**config.mk**
```make
export PLATFORM = ihp-sg13g2
export DESIGN_NAME = sync_fifo_flags_flat
export DESIGN_NICKNAME = d
export VERILOG_FILES = /design/src/rtl/fifo_pkg.sv /design/src/rtl/sync_fifo_flags_if.sv /design/src/rtl/fifo_mem.sv /design/src/rtl/sync_fifo_flags.sv /design/src/flat_wrapper.sv
export SDC_FILE = /design/constraint.sdc
export NUM_CORES = 1
export LEC_CHECK = 0
export ABC_AREA = 1
export BUFFER_PORTS_ARGS = -buffer_cell sg13g2_buf_2
export CAP_MARGIN = 25
export CORE_ASPECT_RATIO = 1.1
export CORE_MARGIN = 25
export CORE_UTILIZATION = 65
export DETAILED_ROUTE_END_ITERATION = 8
export PLACE_DENSITY = 0.87
export SKIP_LAST_GASP = 1
export SLEW_MARGIN = 25
export SYNTH_ARGS = -nofsm -noshare
export SYNTH_HDL_FRONTEND = slang
export SYNTH_SLANG_ARGS = --single-unit
```
**constraint.sdc**
```tcl
create_clock -name clk -period 1.61 [get_ports clk]
set_input_delay 0.161 -clock clk [delete_from_list [all_inputs] [get_ports clk]]
set_output_delay 0.161 -clock clk [all_outputs]
set_load 0.1 [all_outputs]
```
**src/rtl/fifo_pkg.sv**
```systemverilog
// Shared FIFO helpers: default geometry, address-width and wrapping pointer
// increment functions, and the per-cycle request decode.
package fifo_pkg;

    localparam int DEF_DEPTH      = 16;
    localparam int DEF_DATA_WIDTH = 8;

    typedef enum logic [1:0] {
        OP_NONE = 2'b00,
        OP_RD   = 2'b01,
        OP_WR   = 2'b10,
        OP_BOTH = 2'b11
    } fifo_op_e;

    function automatic int addr_width(input int depth);
        return (depth < 2) ? 1 : $clog2(depth);
    endfunction

    // Pointers carry one wrap bit above the address, so they count modulo 2*DEPTH.
    function automatic logic [31:0] ptr_inc(input logic [31:0] ptr, input int aw);
        logic [31:0] mask;
        mask = (32'd1 << (aw + 1)) - 32'd1;
        return (ptr + 32'd1) & mask;
    endfunction

endpackage

```
**src/rtl/sync_fifo_flags_if.sv**
```systemverilog
// Producer/consumer handshake bundle for sync_fifo_flags; the slave modport
// is the FIFO side, the master modport is the user side.
interface sync_fifo_flags_if import fifo_pkg::*; #(
    parameter int DATA_WIDTH = DEF_DATA_WIDTH,
    parameter int DEPTH      = DEF_DEPTH
);
    localparam int ADDR_WIDTH = addr_width(DEPTH);

    logic                  w_en;
    logic [DATA_WIDTH-1:0] data_in;
    logic                  r_en;
    logic [DATA_WIDTH-1:0] data_out;
    logic                  full;
    logic                  empty;
    logic                  almost_full;
    logic                  almost_empty;
    logic [ADDR_WIDTH:0]   count;
    logic                  err_clr;
    logic                  overflow;
    logic                  underflow;

    modport master (
        output w_en, data_in, r_en, err_clr,
        input  data_out, full, empty, almost_full, almost_empty, count, overflow, underflow
    );

    modport slave (
        input  w_en, data_in, r_en, err_clr,
        output data_out, full, empty, almost_full, almost_empty, count, overflow, underflow
    );

endinterface

```
**src/rtl/fifo_mem.sv**
```systemverilog
// DEPTH x DATA_WIDTH storage: synchronous write port, asynchronous read port.
// Contents are never reset.
module fifo_mem import fifo_pkg::*; #(
    parameter int DATA_WIDTH = DEF_DATA_WIDTH,
    parameter int DEPTH      = DEF_DEPTH,
    localparam int ADDR_WIDTH = addr_width(DEPTH)
) (
    input  logic                  clk,
    input  logic                  i_we,
    input  logic [ADDR_WIDTH-1:0] i_waddr,
    input  logic [DATA_WIDTH-1:0] i_wdata,
    input  logic [ADDR_WIDTH-1:0] i_raddr,
    output logic [DATA_WIDTH-1:0] o_rdata
);

    logic [DATA_WIDTH-1:0] r_mem [DEPTH];

    always_ff @(posedge clk) begin
        if (i_we) begin
            r_mem[i_waddr] <= i_wdata;
        end
    end

    assign o_rdata = r_mem[i_raddr];

endmodule

```
**src/rtl/sync_fifo_flags.sv**
```systemverilog
// Single-clock FIFO with occupancy count, almost-full/almost-empty thresholds,
// sticky overflow/underflow flags and optional first-word-fall-through output.
module sync_fifo_flags import fifo_pkg::*; #(
    parameter int DATA_WIDTH = DEF_DATA_WIDTH,
    parameter int DEPTH      = DEF_DEPTH,
    parameter int AF_LEVEL   = DEPTH - 2,
    parameter int AE_LEVEL   = 2,
    parameter int FWFT       = 0
) (
    input  logic             clk,
    input  logic             rst,
    sync_fifo_flags_if.slave bus
);

    localparam int ADDR_WIDTH = addr_width(DEPTH);
    localparam int PW         = ADDR_WIDTH + 1;
    localparam logic [PW-1:0] ONE = PW'(1);

    logic [PW-1:0]         r_wptr;
    logic [PW-1:0]         r_rptr;
    logic [PW-1:0]         r_count;
    logic                  r_ovf;
    logic                  r_unf;
    logic                  w_full;
    logic                  w_empty;
    logic                  w_wr_ok;
    logic                  w_rd_ok;
    logic [DATA_WIDTH-1:0] w_rdata;
    fifo_op_e              w_op;

    // A read at full frees the slot the concurrent write lands in.
    assign w_full  = (r_count == PW'(DEPTH));
    assign w_empty = (r_count == '0);
    assign w_wr_ok = bus.w_en & (~w_full | bus.r_en);
    assign w_rd_ok = bus.r_en & ~w_empty;
    assign w_op    = fifo_op_e'({w_wr_ok, w_rd_ok});

    fifo_mem #(
        .DATA_WIDTH (DATA_WIDTH),
        .DEPTH      (DEPTH)
    ) u_mem (
        .clk     (clk),
        .i_we    (w_wr_ok & ~rst),
        .i_waddr (r_wptr[ADDR_WIDTH-1:0]),
        .i_wdata (bus.data_in),
        .i_raddr (r_rptr[ADDR_WIDTH-1:0]),
        .o_rdata (w_rdata)
    );

    always_ff @(posedge clk) begin
        if (rst) begin
            r_wptr  <= '0;
            r_rptr  <= '0;
            r_count <= '0;
            r_ovf   <= 1'b0;
            r_unf   <= 1'b0;
        end else begin
            if (w_wr_ok) begin
                r_wptr <= PW'(ptr_inc(32'(r_wptr), ADDR_WIDTH));
            end
            if (w_rd_ok) begin
                r_rptr <= PW'(ptr_inc(32'(r_rptr), ADDR_WIDTH));
            end
            unique case (w_op)
                OP_WR:   r_count <= r_count + ONE;
                OP_RD:   r_count <= r_count - ONE;
                default: r_count <= r_count;
            endcase
            // A new error in the same cycle as err_clr stays visible.
            if (bus.w_en & w_full & ~bus.r_en) begin
                r_ovf <= 1'b1;
            end else if (bus.err_clr) begin
                r_ovf <= 1'b0;
            end
            if (bus.r_en & w_empty) begin
                r_unf <= 1'b1;
            end else if (bus.err_clr) begin
                r_unf <= 1'b0;
            end
        end
    end

    generate
        if (FWFT != 0) begin : g_fwft
            assign bus.data_out = w_rdata;
        end else begin : g_std
            logic [DATA_WIDTH-1:0] r_dout;
            always_ff @(posedge clk) begin
                if (rst) begin
                    r_dout <= '0;
                end else if (w_rd_ok) begin
                    r_dout <= w_rdata;
                end
            end
            assign bus.data_out = r_dout;
        end
    endgenerate

    assign bus.full         = w_full;
    assign bus.empty        = w_empty;
    assign bus.almost_full  = (r_count >= PW'(AF_LEVEL));
    assign bus.almost_empty = (r_count <= PW'(AE_LEVEL));
    assign bus.count        = r_count;
    assign bus.overflow     = r_ovf;
    assign bus.underflow    = r_unf;

endmodule

```
**src/flat_wrapper.sv**
```systemverilog
// flat-port wrapper written by rule: the top's interface ports become plain ports
module sync_fifo_flags_flat import fifo_pkg::*;
#(
    parameter int DATA_WIDTH = DEF_DATA_WIDTH,
    parameter int DEPTH      = DEF_DEPTH,
    parameter int AF_LEVEL   = DEPTH - 2,
    parameter int AE_LEVEL   = 2,
    parameter int FWFT       = 0
)
  (clk, rst, bus_w_en, bus_data_in, bus_r_en, bus_err_clr, bus_data_out, bus_full, bus_empty, bus_almost_full, bus_almost_empty, bus_count, bus_overflow, bus_underflow);
  sync_fifo_flags_if #(.DATA_WIDTH(DATA_WIDTH), .DEPTH(DEPTH)) bus_i ();
  input  logic clk;
  input  logic rst;
  input wire logic [$bits(bus_i.w_en)-1:0] bus_w_en;
  input wire logic [$bits(bus_i.data_in)-1:0] bus_data_in;
  input wire logic [$bits(bus_i.r_en)-1:0] bus_r_en;
  input wire logic [$bits(bus_i.err_clr)-1:0] bus_err_clr;
  output wire logic [$bits(bus_i.data_out)-1:0] bus_data_out;
  output wire logic [$bits(bus_i.full)-1:0] bus_full;
  output wire logic [$bits(bus_i.empty)-1:0] bus_empty;
  output wire logic [$bits(bus_i.almost_full)-1:0] bus_almost_full;
  output wire logic [$bits(bus_i.almost_empty)-1:0] bus_almost_empty;
  output wire logic [$bits(bus_i.count)-1:0] bus_count;
  output wire logic [$bits(bus_i.overflow)-1:0] bus_overflow;
  output wire logic [$bits(bus_i.underflow)-1:0] bus_underflow;
  assign bus_i.w_en = bus_w_en;
  assign bus_i.data_in = bus_data_in;
  assign bus_i.r_en = bus_r_en;
  assign bus_i.err_clr = bus_err_clr;
  assign bus_data_out = bus_i.data_out;
  assign bus_full = bus_i.full;
  assign bus_empty = bus_i.empty;
  assign bus_almost_full = bus_i.almost_full;
  assign bus_almost_empty = bus_i.almost_empty;
  assign bus_count = bus_i.count;
  assign bus_overflow = bus_i.overflow;
  assign bus_underflow = bus_i.underflow;
  sync_fifo_flags #(.DATA_WIDTH(DATA_WIDTH), .DEPTH(DEPTH), .AF_LEVEL(AF_LEVEL), .AE_LEVEL(AE_LEVEL), .FWFT(FWFT)) u_core (.clk(clk), .rst(rst), .bus(bus_i));
endmodule
```
==> impl_summary.md, run 1 <==
Floorplanning
The initial core utilization is 0.6651. The die footprint is 37320 um2. The height of the die is 200.1 um.

The tap cell count is 0. The number of top-level pins is 32. The floorplan core area is 20030 um2. The row count is 39.

From left edge to right edge, the die measures about 190 um.

CTS
The CTS tree is built. Gates resized during post-CTS repair numbered 0. The clock transition at the registers of the reported paths is 0.03 ns. The count of hold buffers inserted by post-cts repair is 3. The number of setup buffers added after CTS is 0.

The clock buffer count from CTS is 49. For this design, the sink count on the clock tree is 151. In this run the deepest clock path goes through 3 buffers. At the later pin of the worst-skew pair, clock insertion delay measures 0.38 ns. The CTS root buffer is buf_8.

The number of H-tree levels is 5.

Layout
Summing all non-filler instances in the final layout gives an area of 16440 um2. The non-filler instance count after layout is around 1100. The total inserted antenna cells is 0.

In the final design database the tool counted 1127 nets. The area growth from synthesis to layout is 23.42%. In the final layout, the share of cells above drive strength 1 is 0.1088.

The filler cells instantiated in the layout total between 700 and 800.

Yosys
In the synthesized netlist, the cells that appear most often are 194 x nand2_1, 151 x dfrbpq_1, 137 x o21ai_1. Among all flip-flop cells after synthesis, the most frequent one is dfrbpq_1. Summing every instance area after synthesis gives 13320 um2. In the post-synthesis netlist, the biggest area contributors are dfrbpq_1 56%, nand2_1 11%, o21ai_1 9.3%.

The register bit total from synthesis is 151. The share of synthesized area in the top cell type comes to 0.5554. The sequential share of the synthesized area is 0.5554. The library cell with the highest instance count after synthesis is nand2_1. The largest area contributor in the synthesized netlist is dfrbpq_1. The instance count of the mapped netlist is about 840. Dividing the synthesized area by the synthesized cell count gives roughly 16 um2.

Counting distinct cell types in the post-synthesis netlist gives 24. The count of warnings emitted by yosys is 1.

Power and ir drop
The internal power of the cells totals 8.978 mW. For this design the static power due to leakage is between 300 and 400 nW. The sequential fraction of design power is 0.489.

The design draws 11.62 mW. The worst ir drop on vdd is 26.43 mV. For this design the total switching power over the nets is 2.646 mW. The relative contribution of the clock network to total power is 0.368. The share of total power dissipated in combinational logic is 0.143. The switching share of power is 0.2276. The total power divided by cell area is 707.2 nW/um2.

Hold path
The source of the worst hold timing path is bus_w_en. The worst hold path belongs to the class input port to flop.

Global route
The initial antenna violation count is 0. The total overflow left after global routing is 0. The via count of the first global-routing pass is 6489. The overall track demand over capacity in global routing is 0.1044. The first-pass GRT wire length is 44230 um. The largest net degree at the start of global routing is 17.

Detailed routing
The number of iterations in the first detailed-routing pass is 4. Dividing the detail-routed via count by the number of cells gives approximately 6.0. The post-route antenna net violation count is 0.

The initial detailed-routing violation count is 652. The routed layout has 6735 vias. Dividing the detail-routed wire length by the instance count gives 25.44 um. The final layout contains routed wiring with a total length of 28520 um. After detailed routing, the number of remaining DRC violations is 0.

Setup path
The required time reported for the critical path endpoint is 1.85 ns. In this run the critical register-to-register path is launched from u_core.r_rptr[1]. The critical path launch point type is a flop.

The category of the critical setup timing path is flop to flop. The data arrival time of the critical path is 1.77 ns. The most critical setup path has its startpoint at u_core.r_rptr[1]. Counting cells, the worst reg-to-reg path comes to 10. The register-to-register setup slack is roughly 0.085 ns. Of all nets on the critical path, the largest fanout is 8. The worst flop-to-flop path endpoint is u_core.bus.data_out[2].

The nature of the critical path endpoint is a flop. In this run the worst setup path terminates at u_core.bus.data_out[2].

Timing
The final number of hold-violating endpoints is 0. The relative slew slack is 0.8553. The period utilization is 0.9475. The total count of max-transition violations in the final report is 0. After routing, the total negative slack on setup checks comes to 0 ns. Between clock sinks in the finished design, the worst skew comes to 0.01725 ns. At the pin with the least slew margin, the transition time is 0.3627 ns.

The worst path needs 1.525 ns of the cycle, external delays included. The number of max-fanout violations in the final report came to 1. Setup violations remaining at the end of the flow were counted as 0. The worst hold margin is 0.04007 ns.

Setup repair after global routing left no endpoint under its margin. Static timing analysis puts the maximum clock frequency at between 600 and 700 MHz.

Flow run
The reported max-cap violation count is 0.

Outcome
The flow ran to the end, but the final reports show violations. The final reports fail on max-fanout violations.

Placed design
Detailed placement finished with a half-perimeter wire length of 19520 um. Counting tap cells, the placed design contains a total of between 1000 and 1500 instances. The weighted congestion reported at the end of routability-driven placement is 0.5051. Summing all placed instances gives a cell area of 14800 um2. The number of buffers inserted by port buffering is 31.
## layout make-up
cell class / instances / area (um2) / share of cell area
clock buffers: 49 / 1504 / 0.09150
clock inverters: 9 / 48.99 / 0.002980
inverters: 32 / 176.0 / 0.01071
multi-input cells: 606 / 5187 / 0.3156
flip-flops and latches: 151 / 7406 / 0.4506
tie cells: 151 / 1096 / 0.06667
repair buffers: 123 / 1020 / 0.06203
## metal layers
layer	global-route usage	vias to the layer above	routed length (um)
Metal5	0	-	23
Metal4	0.002291	7	1763
Metal3	0.1559	318	12190
Metal2	0.2726	3112	14540
Metal1	-	3298	-
## power groups by stage
| stage | Combinational [mW] | Sequential, mW | Clock [mW] |
|---|---|---|---|
| after floorplan | 0.908 | 5.96 | 0 |
| after global placement | 1.56 | 5.70 | 0 |
| after detailed placement | 1.59 | 5.71 | 0 |
| after CTS | 1.64 | 5.68 | 4.27 |
| after global routing | 1.82 | 5.71 | 4.45 |
| final | 1.67 | 5.68 | 4.28 |
## sequential cells by signal, indices dropped and copies added, names as in the netlist
signal and flops:
u_core.r_rptr 4, u_core.bus.underflow 1, u_core.u_mem.r_mem 128, u_core.bus.overflow 1
u_core.bus.count 5, u_core.bus.data_out 8, u_core.r_wptr 4
## cell families (layout without fill, tap and decap cells)
| family | Yosys count | count (layout) | share of synthesized area |
|---|---|---|---|
| buffers and inverters | 84 | 213 | 0.05503 |
| XOR/XNOR | 2 | 2 | 0.002180 |
| AND/OR/NAND/NOR | 422 | 422 | 0.2629 |
| other | 1 | 151 | 0.0005449 |
| flip-flops | 151 | 151 | 0.5554 |
| AO/OA/AOI/OAI | 182 | 182 | 0.1240 |
## cells in the final DEF (no fill, tap or decap)
cell type	count
dfrbpq_1	146
nand4_1	2
o21ai_1	137
nor3_2	2
buf_1	84
buf_4	1
nand2_2	22
tiehi	151
nor2_2	8
and2_1	2
buf_8	34
xnor2_1	1
buf_2	32
a21oi_1	44
buf_16	16
nor3_1	8
dlygate4sd3_1	5
inv_1	40
inv_2	1
nand2b_1	56
xor2_1	1
nor2b_1	5
nand3b_1	6
nand3_1	79
a21oi_2	1
nand2_1	194
nor2_1	38
dfrbpq_2	5
## worst min-delay path by stage
stage,endpoint,slack (ns),cells after the start
final,u_core.bus.overflow,0.04,3
after global routing,u_core.bus.overflow,0.01,3
after CTS,u_core.u_mem.r_mem[4][1],0.01,3
after detailed placement,u_core.u_mem.r_mem[9][5],0.28,2
after global placement,u_core.u_mem.r_mem[0][3],0.27,2
after floorplan,u_core.u_mem.r_mem[8][6],0.26,2
## metrics by stage
step | util | worst slack, ns
floorplan | - | 0.03112
global placement | 0.7392 | 0.2352
detailed placement | 0.7392 | 0.1926
CTS | 0.8192 | 0.1399
global route | 0.8209 | 0.02384
finish | 0.8209 | 0.08455
## critical path: stages (launching register included)
cell and delay (ns):
dfrbpq_1 0.27, nand2_1 0.16, inv_1 0.21, buf_1 0.22, buf_8 0.13, a21oi_1 0.08
nand3_1 0.07, nand3_1 0.10, nand2_1 0.07, nor2_1 0.06, nor2_1 0.06
Power figures use the tool's default switching activity.
==> run 2, diff against run 1 <==
--- a/config.mk
+++ b/config.mk
@@ -13,6 +13,7 @@
 export CORE_UTILIZATION = 65
 export DETAILED_ROUTE_END_ITERATION = 8
 export PLACE_DENSITY = 0.87
+export SETUP_SLACK_MARGIN = 0.15
 export SKIP_LAST_GASP = 1
 export SLEW_MARGIN = 25
 export SYNTH_ARGS = -nofsm -noshare
==> constraint.sdc (replaced) <==
create_clock -name clk -period 1.8 [get_ports clk]
set_input_delay 0.18 -clock clk [delete_from_list [all_inputs] [get_ports clk]]
set_output_delay 0.18 -clock clk [all_outputs]
set_load 0.1 [all_outputs]
==> impl_summary.md, run 2 (synthesized netlist as in run 1, its figures left out) <==
CTS
The maximum count of clock buffers along a single path was 3 (unchanged). The number of H-tree levels is 5 (unchanged). The clock transition at the registers of the reported paths is 0.03 ns (about the same). The CTS tree is built. The number of clock sinks came to 151 (unchanged).

The worst-skew pair later-pin latency is 0.37 ns (about the same). The clock buffer count from CTS came to 49 (unchanged). The CTS root buffer is buf_8.

The number of setup buffers added after CTS is 0 (unchanged).

Global route
The overall track demand over capacity in global routing is 0.1017 (-0.002682). The first-pass GRT wire length came to 43260 um (-2.2%). The initial antenna violation count is 0 (unchanged). The largest net degree at the start of global routing is 17 (unchanged). The remaining global-route overflow was 0 (unchanged). The via count of the first global-routing pass is 6475 (-0.22%).

Power and ir drop
The worst ir drop on vdd was 21.65 mV (-18%). The leakage power came to 344.6 nW (-1.6%). The total power divided by cell area is 633.8 nW/um2 (-10%).

The post-layout total power is 10.37 mW (-11%).

Floorplanning
The height of the die is 200.1 um (unchanged). The die footprint is 37320 um2 (unchanged). The initial core utilization is 0.6651 (unchanged). The floorplan core area was 20030 um2 (unchanged). The tap cell count came to 0 (unchanged). The horizontal extent of the die is 186.5 um (unchanged). The number of top-level pins came to 32 (unchanged).

The row count is 39 (unchanged).

Detailed routing
The wire length on Metal2 is 14200 um (-2.3%). The post-route antenna net violation count is 0 (unchanged). The initial detailed-routing violation count came to 430 (-34%). The via count of the routed design is 6568 (-2.5%). The detailed-route wire length per cell is 24.96 um (-1.9%). The mean number of vias per cell is 5.885 (-2.0%).

The total wire length came to 27860 um (-2.3%). The total DRC errors in the routed layout is 0 (unchanged). The detailed-routed wire length on Metal3 was 11770 um (-3.4%). The number of iterations in the first detailed-routing pass came to 5 (+1).

The Metal4 routed wirelength is 1853 um (+5.1%).

Outcome
The checks that failed: max-fanout violations. The run finished, with violations left.

Layout
The area growth from synthesis to layout is 22.87%. The total inserted antenna cells was 0 (unchanged). The final design area excluding fillers is 16370 um2 (-0.44%). The share of the core filled with cells in the final layout is 0.8173 (-0.003624). The non-filler instance count after layout is 1116 (-0.45%). Leaving out fill and tap cells, the most frequent cell in the layout is nand2_1.

The top cell types in the final layout, fill and taps aside, are 194 x nand2_1, 151 x tiehi, 146 x dfrbpq_1. u_core.u_mem.r_mem holds more flip-flops than any other register. The fraction of final layout cells with drive strength greater than 1 came to 0.1093 (+0.0004876). The flip-flop count of the largest register after layout is 128 (unchanged). The fill cell instance count of the final layout is 770 (+8.5%).

The total number of nets in the final design is 1122 (-0.44%).

Timing
The period utilization is 0.8260 (-0.1215). The actual transition at the worst max-transition pin is 0.3899 ns (+0.02716 ns). The achievable clock frequency was 672.6 MHz (+2.6%). The final number of hold-violating endpoints is 0 (unchanged). The final setup violation count was 0 (unchanged).

The accumulated negative setup slack is 0 ns (unchanged). The clock skew is 0.02243 ns (+0.005181 ns). The worst hold margin is 0.03858 ns (-0.001483 ns).

The time the worst path needs with I/O delays and setup is 1.487 ns (-0.03861 ns). The total count of max-transition violations in the final report is 0 (unchanged). The relative slew slack is 0.8445 (-0.01083).

The slack of the critical path is 0.3132 ns (+0.2286 ns). The number of max-fanout violations in the final report came to 1 (unchanged). Setup repair after global routing left no endpoint under its margin.

Setup path
The data arrival time of the critical path is 1.73 ns (-0.04 ns). STA classifies the critical path endpoint as a flop. The required time reported for the critical path endpoint is 2.05 ns (+0.20 ns). The critical path launch point type is a flop.

The category of the critical setup timing path is flop to flop. The maximum net fanout on the critical path is 8 (unchanged). The register-to-register setup slack is 0.31 ns (+0.23 ns).

Placed design
The setup slack at placement came to 0.3443 ns (+0.1517 ns). The number of buffers inserted by port buffering is 31 (unchanged). The weighted congestion reported at the end of routability-driven placement is 0.5141 (+1.8%).

The instance count after placement with tap cells included is 1056 (-0.19%). The detailed placement HPWL is 19570 um (+0.30%). The post-placement cell area is 14780 um2 (-0.17%).

Flow run
The reported max-cap violation count was 0 (unchanged).

Hold path
The class of the tightest hold or removal check is input port to flop.
## run 2: cell types whose count changed in the layout (fill, tap and decap cells not counted), sizes merged
cell / delta
buf: -2
dlygate4sd3: -3
## run 2: worst max-delay path, cell delays in order (launching register included)
cell      delay (ns)
dfrbpq_1        0.22
inv_1           0.18
buf_2           0.18
buf_1           0.23
nand3_1         0.14
nand3_1         0.07
nand3_1         0.15
nand2_1         0.07
nor2_1          0.05
nor2_1          0.06
## run 2: power breakdown
group | switching, mW | total (mW) | internal, mW
registers | 0.124 | 5.08 | 4.95
logic | 1.05 | 1.48 | 0.427
clock network | 1.17 | 3.82 | 2.65
total | 2.35 | 10.4 | 8.03
## run 2: worst paths after layout
| check | cells past startpoint | startpoint | endpoint |
|---|---|---|---|
| worst min-delay path | 4 | bus_err_clr | u_core.bus.overflow |
| worst min register to register | 2 | u_core.u_mem.r_mem[4][2] | u_core.u_mem.r_mem[4][2] |
| worst max register to register | 9 | u_core.r_rptr[1] | u_core.bus.data_out[2] |
| worst max-delay path | 9 | u_core.r_rptr[1] | u_core.bus.data_out[2] |
## run 2: final cells by class
cell class	count	area [um2]	area share
sequential	151	7406	0.4525
multi-input combinational	606	5182	0.3166
clock buffer	49	1504	0.09191
tie	151	1096	0.06696
timing repair buffer	118	952.6	0.05820
inverter	32	176.0	0.01075
clock inverter	9	48.99	0.002993
## run 2: what timing repair did
action,CTS,global route
endpoints found under the setup margin,0,2
resized for setup,0,1
hold buffers,1,1
hold endpoints to repair,1,1
## run 2: layer usage
metal / track usage / up-vias / share of wire
Metal4: 0.005427 / 4 / 0.067
Metal3: 0.1529 / 309 / 0.42
Metal2: 0.2611 / 2972 / 0.51
Metal1: - / 3283 / -
Metal5: 0 / - / 0.0011
==> run 3, diff against run 2 <==
--- a/config.mk
+++ b/config.mk
@@ -10,9 +10,9 @@
 export CAP_MARGIN = 25
 export CORE_ASPECT_RATIO = 1.1
 export CORE_MARGIN = 25
-export CORE_UTILIZATION = 65
+export CORE_UTILIZATION = 55
 export DETAILED_ROUTE_END_ITERATION = 8
-export PLACE_DENSITY = 0.87
+export PLACE_DENSITY = 0.78
 export SETUP_SLACK_MARGIN = 0.15
 export SKIP_LAST_GASP = 1
 export SLEW_MARGIN = 25
==> constraint.sdc (replaced) <==
create_clock -name clk -period 1.2 [get_ports clk]
set_input_delay 0.12 -clock clk [delete_from_list [all_inputs] [get_ports clk]]
set_output_delay 0.12 -clock clk [all_outputs]
set_load 0.1 [all_outputs]
==> impl_summary.md, run 3 (synthesized netlist as in run 1, its figures left out) <==
Floorplanning
The number of top-level pins came to 32 (unchanged). The die footprint is 42300 um2 (+13%). The horizontal extent of the die is 198.4 um (+6.4%). The height of the die is 213.2 um (+6.5%). The floorplan core area is 23470 um2 (+17%). The tap cell count is 0 (unchanged). The row count is 42 (+7.7%). The initial core utilization came to 0.5675 (-0.09764).

Power and ir drop
The relative contribution of the clock network to total power came to 0.343 (-0.025). The leakage power was 459.3 nW (+33%). The switching share of power is 0.2384 (+0.01216). The part of the power in combinational logic was 0.203 (+0.060). The sequential fraction of design power is 0.454 (-0.035). The total power divided by cell area is 871.0 nW/um2 (+37%). The switching power is 4.016 mW (+71%). The internal power summed over all cells is 12.83 mW (+60%). The worst ir drop on vdd is 10.80 mV (-50%).

The post-layout total power is 16.85 mW (+62%).

Layout
The leading cell type in the layout, fill and taps excluded is tiehi. The most flop-heavy register is u_core.u_mem.r_mem. The non-filler instance count after layout was 1225 (+9.8%).

The area growth from synthesis to layout is 45.23%. The total number of nets in the final design came to 1231 (+9.7%). The flip-flop count of the largest register after layout was 128 (unchanged).

The fill cell instance count of the final layout is 735 (-4.5%). The final design area excluding fillers is 19340 um2 (+18%). The fraction of final layout cells with drive strength greater than 1 is 0.3053 (+0.1960). The total inserted antenna cells is 0 (unchanged). The library cells used most frequently in the layout, excluding fill and tap cells, are 151 x tiehi, 147 x nand2_2, 145 x dfrbpq_1.

Timing
After layout, the minimum clock period comes to 1.399 ns. The final number of hold-violating endpoints is 0 (unchanged). The clock skew was 0.006487 ns (-0.01594 ns). The achievable clock frequency is 715.0 MHz.

The relative slew slack is 0.8772 (+0.03273). The actual transition at the worst max-transition pin is 0.3078 ns (-0.08207 ns). The period utilization is 1.165. The number of max-fanout violations in the final report is 1 (unchanged). Setup repair after global routing could not meet its margin everywhere.

The slack of the critical path is -0.1985 ns (-0.5117 ns). The final setup violation count is 152 (+152). The accumulated negative setup slack came to -12.53 ns (-12.53 ns). The total count of max-transition violations in the final report is 0 (unchanged).

CTS
The clock buffer count from CTS is 49 (unchanged). TritonCTS built the clock tree. The tree is rooted in a buf_8.

The number of clock sinks is 151 (unchanged). The worst-skew pair later-pin latency is 0.37 ns (about the same). The clock transition at the registers of the reported paths is 0.03 ns (about the same). The number of H-tree levels is 5 (unchanged).

The maximum count of clock buffers along a single path is 3 (unchanged).

Placed design
The number of buffers inserted by port buffering came to 31 (unchanged). The weighted congestion reported at the end of routability-driven placement is 0.5241 (+1.9%). The detailed placement HPWL is 20340 um (+3.9%). The post-placement cell area came to 15470 um2 (+4.7%). The instance count after placement with tap cells included is 1095 (+3.7%).

Detailed routing
The initial detailed-routing violation count is 670 (+56%). The number of iterations in the first detailed-routing pass is 5 (unchanged). The detailed-route wire length per cell is 27.90 um (+12%). The total wire length was 34180 um (+23%). The total DRC errors in the routed layout is 0 (unchanged). The mean number of vias per cell was 6.025 (+2.4%). The post-route antenna net violation count is 0 (unchanged).

The via count of the routed design is 7381 (+12%).

Flow run
The reported max-cap violation count is 0 (unchanged).

Global route
The first-pass GRT wire length is 47240 um (+9.2%). The remaining global-route overflow is 0 (unchanged). The via count of the first global-routing pass is 6882 (+6.3%).

The largest net degree at the start of global routing came to 17 (unchanged). The initial antenna violation count is 0 (unchanged). The overall track demand over capacity in global routing is 0.09798 (-0.003766).

Hold path
The class of the tightest hold or removal check is input port to flop.

Setup path
The maximum net fanout on the critical path is 3 (-5). The nature of the critical path endpoint is an output port. The category of the critical setup timing path is flop to output port. The worst setup path is launched from a flop.

The register-to-register setup slack is -0.20 ns (-0.51 ns). The data arrival time of the critical path is 1.28 ns (-0.45 ns). The required time reported for the critical path endpoint came to 1.08 ns (-0.97 ns).

Outcome
The checks that failed: max-fanout violations, negative setup slack. The flow ran to the end, but the final reports show violations.
==> run 3: cell count changes in the layout (fill, tap and decap cells not counted), moves of 9 or more <==
cell and change:
nand2_1 -125, nand2_2 +125, buf_8 +77, nor2_1 -16, nor2_2 +16, buf_2 +9
==> run 3: final timing paths <==
check,endpoint,depth (start not counted),from
setup / recovery,bus_empty,7,u_core.bus.count[3]
setup reg to reg,u_core.bus.count[3],10,u_core.bus.count[3]
hold reg to reg,u_core.u_mem.r_mem[4][3],2,u_core.u_mem.r_mem[4][3]
hold / removal,u_core.bus.overflow,4,bus_r_en
==> run 3: power groups by stage <==
stage / clock network (mW) / logic [mW] / registers (mW)
after floorplan: 0 / 1.31 / 8.01
after global placement: 0 / 2.36 / 7.65
after detailed placement: 0 / 2.39 / 7.65
after CTS: 5.72 / 2.89 / 7.62
after global routing: 5.98 / 3.64 / 7.68
final: 5.78 / 3.41 / 7.65
==> run 3: metrics by stage <==
step | util | hold slack [ns] | setup WS [ns]
finish | 0.8241 | 0.1053 | -0.1985
global route | 0.8241 | 0.1008 | -0.2759
CTS | 0.7885 | 0.04924 | 0.005061
detailed placement | 0.6590 | 0.2778 | -0.1199
floorplan | - | 0.2337 | -0.3487
global placement | 0.6590 | 0.2761 | -0.07861
==> run 3: cell type report <==
cell class / count / area [um2] / area share
flip-flops and latches: 151 / 7408 / 0.3830
tie cells: 151 / 1096 / 0.05666
clock buffers: 49 / 1504 / 0.07776
repair buffers: 227 / 3348 / 0.1731
clock inverters: 9 / 48.99 / 0.002533
inverters: 32 / 208.7 / 0.01079
multi-input cells: 606 / 5730 / 0.2962
==> run 3: routing by layer <==
layer	vias to the layer above	global-route usage	wire length [um]
Metal2	3440	0.2502	17760
Metal3	423	0.1484	13600
Metal1	3516	-	-
Metal4	2	0.005036	2797
Metal5	-	0	23
==> run 3: repair_timing <==
action / 4_1_cts / 5_1_grt
hold endpoints to repair: 5 / 0
resized for setup: 182 / 92
setup buffers: 39 / 28
hold buffers: 5 / 0
endpoints found under the setup margin: 152 / 159
pin swaps: 26 / 27
==> run 3: critical path, stage by stage, from the launching register on <==
cell and delay, ns:
dfrbpq_2 0.19, nor2_2 0.10, buf_1 0.10, nand3_1 0.18, buf_1 0.13, buf_2 0.09
inv_4 0.04, buf_16 0.08
